<file path="src/rtl/car_sprite_mapper.sv">
// Per-frame pose consumer: snapshots both cars' poses, quantizes the angles to 24 sprite
// directions, and places car2 on a screen whose camera is centred on car1.
module car_sprite_mapper #(
  parameter int ANG_W    = 10,
  parameter int MAP_H_W  = 12,
  parameter int MAP_V_W  = 12,
  parameter int SCR_W    = 640,
  parameter int SCR_H    = 480,
  parameter int SPR_HALF = 32
) (
  input  logic                 i_render_clk,
  input  logic                 i_rst,
  input  logic                 i_frame_start,
  input  logic [ANG_W-1:0]     i_car1_angle,
  input  logic [ANG_W-1:0]     i_car2_angle,
  input  logic [MAP_H_W-1:0]   i_car1_x,
  input  logic [MAP_V_W-1:0]   i_car1_y,
  input  logic [MAP_H_W-1:0]   i_car2_x,
  input  logic [MAP_V_W-1:0]   i_car2_y,
  input  logic                 i_ready,
  output logic                 o_valid,
  output logic [4:0]           o_car1_dir,
  output logic [4:0]           o_car2_dir,
  output logic [MAP_H_W:0]     o_car2_sx,
  output logic [MAP_V_W:0]     o_car2_sy,
  output logic                 o_car2_vis,
  output logic                 o_busy,
  output logic                 o_drop
);

  localparam logic [2:0] S_IDLE  = 3'd0;
  localparam logic [2:0] S_LATCH = 3'd1;
  localparam logic [2:0] S_NORM  = 3'd2;
  localparam logic [2:0] S_DIV   = 3'd3;
  localparam logic [2:0] S_POS   = 3'd4;
  localparam logic [2:0] S_OUT   = 3'd5;

  localparam int AW = ANG_W + 2;
  localparam logic signed [AW-1:0] A360 = AW'(360);
  localparam logic signed [AW-1:0] A7   = AW'(7);
  localparam logic [AW-1:0]        R15  = AW'(15);

  localparam logic signed [MAP_H_W:0] HALF_W = (MAP_H_W+1)'(SCR_W / 2);
  localparam logic signed [MAP_V_W:0] HALF_H = (MAP_V_W+1)'(SCR_H / 2);
  localparam logic signed [MAP_H_W:0] SX_LO  = (MAP_H_W+1)'(-SPR_HALF);
  localparam logic signed [MAP_H_W:0] SX_HI  = (MAP_H_W+1)'(SCR_W + SPR_HALF);
  localparam logic signed [MAP_V_W:0] SY_LO  = (MAP_V_W+1)'(-SPR_HALF);
  localparam logic signed [MAP_V_W:0] SY_HI  = (MAP_V_W+1)'(SCR_H + SPR_HALF);

  logic [2:0]               state;
  logic                     c;
  logic signed [AW-1:0]     a;
  logic [AW-1:0]            r;
  logic [4:0]               q;
  logic [ANG_W-1:0]         ang2_q;
  logic [MAP_H_W-1:0]       x1_q, x2_q;
  logic [MAP_V_W-1:0]       y1_q, y2_q;

  logic signed [MAP_H_W:0]  dx, sx_n;
  logic signed [MAP_V_W:0]  dy, sy_n;
  logic                     vis_n;
  logic [4:0]               dir_n;

  always_comb begin
    dx    = {x2_q[MAP_H_W-1], x2_q} - {x1_q[MAP_H_W-1], x1_q};
    dy    = {y2_q[MAP_V_W-1], y2_q} - {y1_q[MAP_V_W-1], y1_q};
    sx_n  = HALF_W + dx;
    // Map y grows upward, screen y grows downward.
    sy_n  = HALF_H - dy;
    vis_n = (sx_n > SX_LO) && (sx_n < SX_HI) && (sy_n > SY_LO) && (sy_n < SY_HI);
    dir_n = (q == 5'd24) ? '0 : q;
  end

  assign o_valid = (state == S_OUT);
  assign o_busy  = (state != S_IDLE);

  always_ff @(posedge i_render_clk) begin
    if (i_rst) begin
      state      <= S_IDLE;
      c          <= 1'b0;
      a          <= '0;
      r          <= '0;
      q          <= '0;
      ang2_q     <= '0;
      x1_q       <= '0;
      y1_q       <= '0;
      x2_q       <= '0;
      y2_q       <= '0;
      o_car1_dir <= '0;
      o_car2_dir <= '0;
      o_car2_sx  <= '0;
      o_car2_sy  <= '0;
      o_car2_vis <= 1'b0;
      o_drop     <= 1'b0;
    end else begin
      o_drop <= i_frame_start && (state != S_IDLE);
      case (state)
        S_IDLE: begin
          if (i_frame_start) begin
            c     <= 1'b0;
            state <= S_LATCH;
          end
        end
        S_LATCH: begin
          ang2_q <= i_car2_angle;
          x1_q   <= i_car1_x;
          y1_q   <= i_car1_y;
          x2_q   <= i_car2_x;
          y2_q   <= i_car2_y;
          a      <= {{2{i_car1_angle[ANG_W-1]}}, i_car1_angle};
          state  <= S_NORM;
        end
        S_NORM: begin
          if (a[AW-1]) begin
            a <= a + A360;
          end else if (a >= A360) begin
            a <= a - A360;
          end else begin
            r     <= a + A7;
            q     <= '0;
            state <= S_DIV;
          end
        end
        S_DIV: begin
          if (r >= R15) begin
            r <= r - R15;
            q <= q + 5'd1;
          end else if (!c) begin
            o_car1_dir <= dir_n;
            c          <= 1'b1;
            a          <= {{2{ang2_q[ANG_W-1]}}, ang2_q};
            state      <= S_NORM;
          end else begin
            o_car2_dir <= dir_n;
            state      <= S_POS;
          end
        end
        S_POS: begin
          o_car2_sx  <= sx_n;
          o_car2_sy  <= sy_n;
          o_car2_vis <= vis_n;
          state      <= S_OUT;
        end
        S_OUT: begin
          if (i_ready) state <= S_IDLE;
        end
        default: state <= S_IDLE;
      endcase
    end
  end

endmodule

</file>
<file path="config.mk">
export PLATFORM = asap7
export DESIGN_NAME = car_sprite_mapper
export DESIGN_NICKNAME = d
export VERILOG_FILES = /design/src/rtl/car_sprite_mapper.sv
export SDC_FILE = /design/constraint.sdc
export NUM_CORES = 1
export LEC_CHECK = 0
export BUFFER_PORTS_ARGS = -buffer_cell BUFx4_ASAP7_75t_R
export CELL_PAD_IN_SITES_DETAIL_PLACEMENT = 1
export CELL_PAD_IN_SITES_GLOBAL_PLACEMENT = 2
export CORE_ASPECT_RATIO = 1.2
export CORE_MARGIN = 2
export CORE_UTILIZATION = 39
export CORNER = WC
export DETAILED_ROUTE_END_ITERATION = 12
export PLACE_DENSITY_LB_ADDON = 0.1
export SLEW_MARGIN = 20
export SYNTH_ARGS = -nofsm -noshare
export SYNTH_HDL_FRONTEND = slang
export SYNTH_SLANG_ARGS = --single-unit
</file>
<file path="constraint.sdc">
# times in ps, capacitances in fF
create_clock -name i_render_clk -period 760 [get_ports i_render_clk]
set_input_delay 152 -clock i_render_clk [delete_from_list [all_inputs] [get_ports i_render_clk]]
set_output_delay 152 -clock i_render_clk [all_outputs]
set_load 5 [all_outputs]
</file>
==> results of run 1 <==
-- flip-flops by register name (all words and copies together), names as in the netlist, 3 cells and up --
name        count
a              12
ang2_q         10
o_car1_dir      5
o_car2_dir      5
o_car2_sx      13
o_car2_sy      13
q               5
r              12
state           3
x1_q           12
x2_q           12
y1_q           12
y2_q           12
-- synth_stat cells (5+ instances only) --
master / instances
AO21x1: 53
AND4x1: 9
XOR2x2: 19
OR3x1: 36
AOI211x1: 15
AND3x1: 28
AOI21x1: 16
AO221x1: 6
NOR3x1: 9
AND2x2: 32
OR4x1: 7
OAI21x1: 14
INVx1: 107
XNOR2x2: 51
NAND3x1: 5
AO211x2: 5
OA211x2: 121
NAND2x1: 134
BUFx2: 156
OR2x2: 12
DFFHQNx1: 129
NOR2x1: 21
AO32x1: 9
OA21x2: 29
MAJx2: 6
-- layout make-up --
cell class / count / area, µm² / share of cell area
multi-input cells: 670 / 75.0 / 0.532
clock buffers: 25 / 5.53 / 0.0392
flip-flops and latches: 129 / 37.6 / 0.267
clock inverters: 7 / 0.612 / 0.00435
well taps: 146 / 4.26 / 0.0302
repair buffers: 126 / 13.1 / 0.0932
inverters: 108 / 4.77 / 0.0338
-- worst register-to-register path, delay by kind of cell, from the launching register on --
family / cells / stage delay (ps)
flops: 1 / 94
fa+ha+maj: 2 / 94
compound gates: 5 / 222
simple gates: 5 / 234
buf+inv: 2 / 55
-- power groups by stage --
| stage | sequential, mW | combinational (mW) | clock [mW] |
|---|---|---|---|
| after floorplan | 0.279 | 0.748 | 0 |
| after global placement | 0.307 | 0.761 | 0 |
| after detailed placement | 0.307 | 0.763 | 0 |
| after CTS | 0.302 | 0.766 | 0.198 |
| after global routing | 0.306 | 0.808 | 0.203 |
| final | 0.301 | 0.765 | 0.194 |
-- worst max-delay path by stage --
stage,end
6_report,o_car2_vis$_SDFFE_PP0P_
5_1_grt,o_car2_vis$_SDFFE_PP0P_
4_1_cts,o_car2_vis$_SDFFE_PP0P_
3_5_place_dp,o_car2_vis$_SDFFE_PP0P_
3_3_place_gp,o_car2_vis$_SDFFE_PP0P_
2_1_floorplan,o_car2_vis$_SDFFE_PP0P_
-- metal layers --
layer,global-route usage,wire length [µm],vias to the layer above
M1,-,-,3516
M2,0.140,1110,4673
M3,0.141,1400,241
M4,0.0249,150,90
M5,0.0223,110,0
M6,0,0,0
M7,0,0,-
-- kinds of logic (layout without fill, tap and decap cells) --
| group | after synthesis | count (layout) | share of synthesized area |
|---|---|---|---|
| compound gates | 286 | 286 | 0.261 |
| flops | 129 | 129 | 0.290 |
| fa+ha+maj | 9 | 9 | 0.0108 |
| simple gates | 301 | 301 | 0.215 |
| xor+xnor | 74 | 74 | 0.0921 |
| buf+inv | 271 | 266 | 0.130 |
-- per-stage QoR --
| stage | cells | total power [mW] | setup WS, ps | utilization |
|---|---|---|---|---|
| after CTS | 1206 | 1.27 | 28.7 | 0.428 |
| after detailed placement | 1174 | 1.07 | 31.3 | 0.409 |
| after global routing | 1211 | 1.32 | 4.57 | 0.431 |
| after global placement | 1174 | 1.07 | 46.1 | 0.409 |
| after floorplan | 1070 | 1.03 | 58.3 | - |
| final | 1211 | 1.26 | 37.5 | 0.431 |
==> flow_summary_export.csv, run 1 <==
group,metric,value,unit
clock_network,cts_setup_buffers,0,
setup_path,crit_required,861,ps
setup_path,crit_path_top_delay_cell,"DFFHQNx1",
setup_path,worstSetupPathDepth,14,
setup_path,reg2reg_slack,38,ps
power_and_ir_drop,switching_share,0.389,
yosys,async_flop_share,0,
floorplanning,core,327,µm²
global_route,grt_max_degree,90,
yosys,synth_seq_cells,129,
routing,via_per_inst,7.04,
clock_network,path_clk_slew,24,ps
setup_path,startpoint,"y2_q[0]$_SDFFE_PP0P_",
yosys,ys_top_cells_by_area,"DFFHQNx1 (29%), OA211x2 (11%), NAND2x1 (9.1%)",
setup_path,worstPathCellList,"INVx1 -> AND2x2 -> FAx1 -> AND2x2 -> FAx1 -> INVx1 -> AOI22x1 -> AO32x1 -> AOI211x1 -> OR4x1 -> AND3x1 -> AND5x1 -> AO211x2 -> OA211x2",
yosys,yosysSeqAreaShare,0.290,
timing,fin_crit_sh,0.951,
setup_path,max_stage_delay,94,ps
yosys,netlist_area,130,µm²
floorplanning,ios,112,
timing,fin_tns_setup,0,ps
hold_path,hold_depth,2,
setup_path,r2r-end,"o_car2_vis$_SDFFE_PP0P_",
yosys,synthFlopType,"DFFHQNx1",
timing,rsz0062_at_grt,"no",
yosys,ys_warn_count,1,
final_layout,area_growth_syn_to_layout,8.80,%
hold_path,hp-start,"i_frame_start",
setup_path,critPathLaunchType,"register",
clock_network,ctsResizeCount,0,
floorplanning,die_w,20.6,µm
yosys,synth_top_area_cell,"DFFHQNx1",
setup_path,critPathBufInv,2,
run_status,outcome,"completed",
timing,fin_skew,8.35,ps
clock_network,cts_max_path_buffers,2,
setup_path,critPathKind,"register to register",
setup_path,arrival,823,ps
timing,finalMaxSlewViolations,0,
setup_path,cp_top_family,"simple AND/OR/NAND/NOR gates",
final_layout,nets,1127,
flow_run,drv_cap,0,
timing,hold_ws,65.3,ps
power_and_ir_drop,pwr-share-comb,0.607,
power_and_ir_drop,p_per_area,8940,nW/µm²
global_route,grt_usage,0.0677,
yosys,avgSynthCellArea,0.121,µm²
power_and_ir_drop,intPower,0.768,mW
final_layout,nFillCells,2068,
setup_path,worstPathMaxFanout,4,
timing,finalHoldViolCount,0,
timing,worst_slew_pin_slew,198,ps
floorplanning,num_rows,73,
setup_path,endpoint_kind,"register",
clock_network,postCtsHoldBufs,0,
power_and_ir_drop,switchingPower,0.490,mW
setup_path,reg2reg_depth,14,
clock_network,clkLatencyLatePin,125,ps
yosys,postSynthCellCount,1070,
timing,setup_viol,0,
setup_path,reg2reg_from,"y2_q[0]$_SDFFE_PP0P_",
global_route,grt_pass1_wl,4.35,mm
timing,slew-limit-headroom,0.380,
routing,routedWlPerCell,2.28,µm
floorplanning,die_area,494,µm²
clock_network,ctsHtreeMaxLevel,4,
clock_network,cts_buffers,17,
power_and_ir_drop,pwr-share-seq,0.239,
yosys,syn_nets,1145,
clock_network,cts_sinks,129,
power_and_ir_drop,pwr-share-clk,0.154,
clock_network,cts_root_buf,"BUFx4",
routing,ant_nets,0,
hold_path,min_path_type,"input port to register",
final_layout,finish.instance_area,141,µm²
routing,first_iter_violations,164,
routing,routed_wl,2.77,mm
global_route,grt_overflow_total,0,
timing,max_freq,1380,MHz
place,place_hpwl,2.11,mm
final_layout,final_common_cell,"NAND2x1",
floorplanning,start_util,0.396,
yosys,netlist-cell-type-count,41,
floorplanning,die_h,24.0,µm
routing,drtPass1Iterations,4,
place,placed_area,134,µm²
routing,num_vias,8520,
place,port_buffers,111,
timing,layout_min_cycle_time,722,ps
place,gp_congestion,0.541,
power_and_ir_drop,vdd_drop_max,2850,µV
final_layout,antennaDiodeCount,0,
final_layout,final_cell_mix,"NAND2x1 (134), DFFHQNx1 (129), OA211x2 (121)",
global_route,grt_pass1_vias,8230,
final_layout,drive_above_1_share,0.419,
power_and_ir_drop,leakagePower,1830,nW
clock_network,cts_tree,"built",
hold_path,whs_endpoint,"o_drop$_SDFF_PP0_",
yosys,synth_top_area_frac,0.290,
routing,drc,0,
Power figures use the tool's default switching activity.
==> inputs of run 2 (changes only) <==
ABC_AREA = 1   (was default)
CORE_UTILIZATION = 38   (was 39)
==> run 2 against run 1 <==
  * Worst setup slack improved by 28 ps
  * Cell count rose by 5.0%
  * Flip-flop and latch count did not move
  * Die area fell by 0.70%
  * Critical endpoint is now o_valid
==> flow_summary_export.csv, run 2 <==
group,metric,value,unit
floorplanning,die_area,491,µm²
floorplanning,die_h,23.9,µm
routing,ant_nets,0,
routing,drc,0,
final_layout,antennaDiodeCount,0,
place,port_buffers,111,
clock_network,cts_tree,"built",
routing,drtPass1Iterations,4,
setup_path,worstPathMaxFanout,51,
yosys,synth.most_common_cell,"INVx1",
clock_network,ctsResizeCount,0,
global_route,grt_usage,0.0658,
floorplanning,start_util,0.385,
final_layout,drive_above_1_share,0.348,
clock_network,path_clk_slew,23,ps
clock_network,cts_max_path_buffers,2,
yosys,yosysSeqAreaShare,0.301,
floorplanning,core,325,µm²
timing,rsz0062_at_grt,"no",
final_layout,area_growth_syn_to_layout,10.9,%
hold_path,min_path_type,"input port to register",
yosys,ys_top_cells_by_area,"DFFHQNx1 (30%), NOR2x1 (6.5%), XOR2x2 (6.4%)",
routing,routedWlPerCell,2.05,µm
setup_path,arrival,542,ps
yosys,syn_nets,1156,
final_layout,final_cell_mix,"INVx1 (170), DFFHQNx1 (129), BUFx4 (112)",
clock_network,cts_buffers,17,
flow_run,drv_cap,0,
global_route,grt_pass1_vias,8397,
place,gp_congestion,0.537,
yosys,synthFlopType,"DFFHQNx1",
clock_network,cts_root_buf,"BUFx4",
floorplanning,num_rows,73,
setup_path,critPathLaunchType,"register",
floorplanning,ios,112,
yosys,netlist-cell-type-count,33,
setup_path,crit_required,608,ps
setup_path,max_stage_delay,115,ps
yosys,synth_top_area_frac,0.301,
setup_path,crit_path_top_delay_cell,"BUFx3",
timing,fin_tns_setup,0,ps
yosys,netlist_area,125,µm²
clock_network,postCtsHoldBufs,0,
final_layout,nets,1188,
setup_path,critPathKind,"register to output pin",
routing,routed_wl,2.60,mm
final_layout,reg_top3,"o_car2_sx: 13 flops, o_car2_sy: 13 flops",
yosys,synth_top_area_cell,"DFFHQNx1",
place,place_hpwl,2.02,mm
setup_path,worstPathCellList,"INVx2 -> BUFx3 -> AND3x1 -> BUFx4",
run_status,outcome,"completed",
timing,fin_crit_sh,0.913,
timing,layout_min_cycle_time,694,ps
routing,via_per_inst,6.51,
routing,num_vias,8277,
global_route,grt_overflow_total,0,
clock_network,cts_setup_buffers,0,
timing,slew-limit-headroom,0.234,
yosys,postSynthCellCount,1081,
yosys,synth_commonest_cells,"INVx1 (174), DFFHQNx1 (129), BUFx2 (102)",
timing,max_freq,1440,MHz
floorplanning,die_w,20.6,µm
timing,finalMaxSlewViolations,0,
yosys,synth_seq_cells,129,
global_route,grt_max_degree,71,
timing,setup_viol,0,
final_layout,nFillCells,2139,
yosys,ys_warn_count,1,
final_layout,final_common_cell,"INVx1",
yosys,avgSynthCellArea,0.116,µm²
timing,fin_skew,8.59,ps
routing,first_iter_violations,155,
clock_network,ctsHtreeMaxLevel,4,
clock_network,cts_sinks,129,
setup_path,endpoint_kind,"output pin",
global_route,grt_pass1_wl,4.24,mm
clock_network,clkLatencyLatePin,126,ps
timing,finalHoldViolCount,0,
yosys,async_flop_share,0,
timing,worst_slew_pin_slew,245,ps
-- run 2: stage by stage --
step | std cells | instance area (µm²) | utilization | hold WS, ps | setup slack, ps
final | 1272 | 139 | 0.427 | 66.4 | 65.8
after CTS | 1272 | 139 | 0.427 | 59.9 | 57.0
after floorplan | 1081 | 125 | - | 75.6 | 134
after detailed placement | 1240 | 133 | 0.411 | 78.4 | 75.7
after global placement | 1240 | 133 | 0.411 | 78.0 | 84.5
after global routing | 1272 | 139 | 0.427 | 56.3 | 33.1
-- run 2: per-layer routing --
layer / vias up / part of all wire / routed length [µm] / GRT usage
M2: 4475 / 0.40 / 1050 / 0.136
M5: 0 / 0.035 / 92 / 0.0188
M4: 68 / 0.063 / 165 / 0.0260
M1: 3515 / - / - / -
M3: 219 / 0.50 / 1290 / 0.138
M7: - / 0 / 0 / 0
M6: 0 / 0 / 0 / 0
-- run 2: area by class of cell --
type	instances	area [µm²]	share of cell area
multi-input combinational	670	71.7	0.517
sequential	129	37.6	0.271
timing repair buffer	119	12.0	0.0867
inverter	176	7.83	0.0564
clock buffer	26	4.87	0.0351
tap	146	4.26	0.0307
clock inverter	6	0.467	0.00336
-- run 2: cell families after synthesis --
family                     Yosys count  share of synthesized area
buffers and inverters              282                      0.126
adders and majority gates            3                    0.00489
xor gates and xnor gates            66                     0.0846
DFF                                129                      0.301
and+or+nand+nor                    318                      0.239
AOI/OAI and AO/OA                  283                      0.245
-- run 2: path summary, 6_finish.rpt --
kind	startpoint	to	slack [ps]	cells past startpoint
worst min register to register	o_car1_dir[2]$_SDFFE_PP0P_	o_car1_dir[2]$_SDFFE_PP0P_	78	1
worst max-delay path	state[2]$_SDFFE_PP0P_	o_valid	66	4
worst min-delay path	i_frame_start	o_drop$_SDFF_PP0_	66	2
worst max register to register	r[0]$_SDFFE_PP0P_	a[5]$_SDFFE_PP0P_	72	14
-- run 2: critical path, delay by kind of cell, from the launching register on --
kind	cells	cell delay (ps)
buffers and inverters	3	228
DFF	1	113
and+or+nand+nor	1	70
Power of run 2 is left out: the tool's default activity adds up to more than one toggle a clock period on the data nets, which glitch-free logic cannot reach.
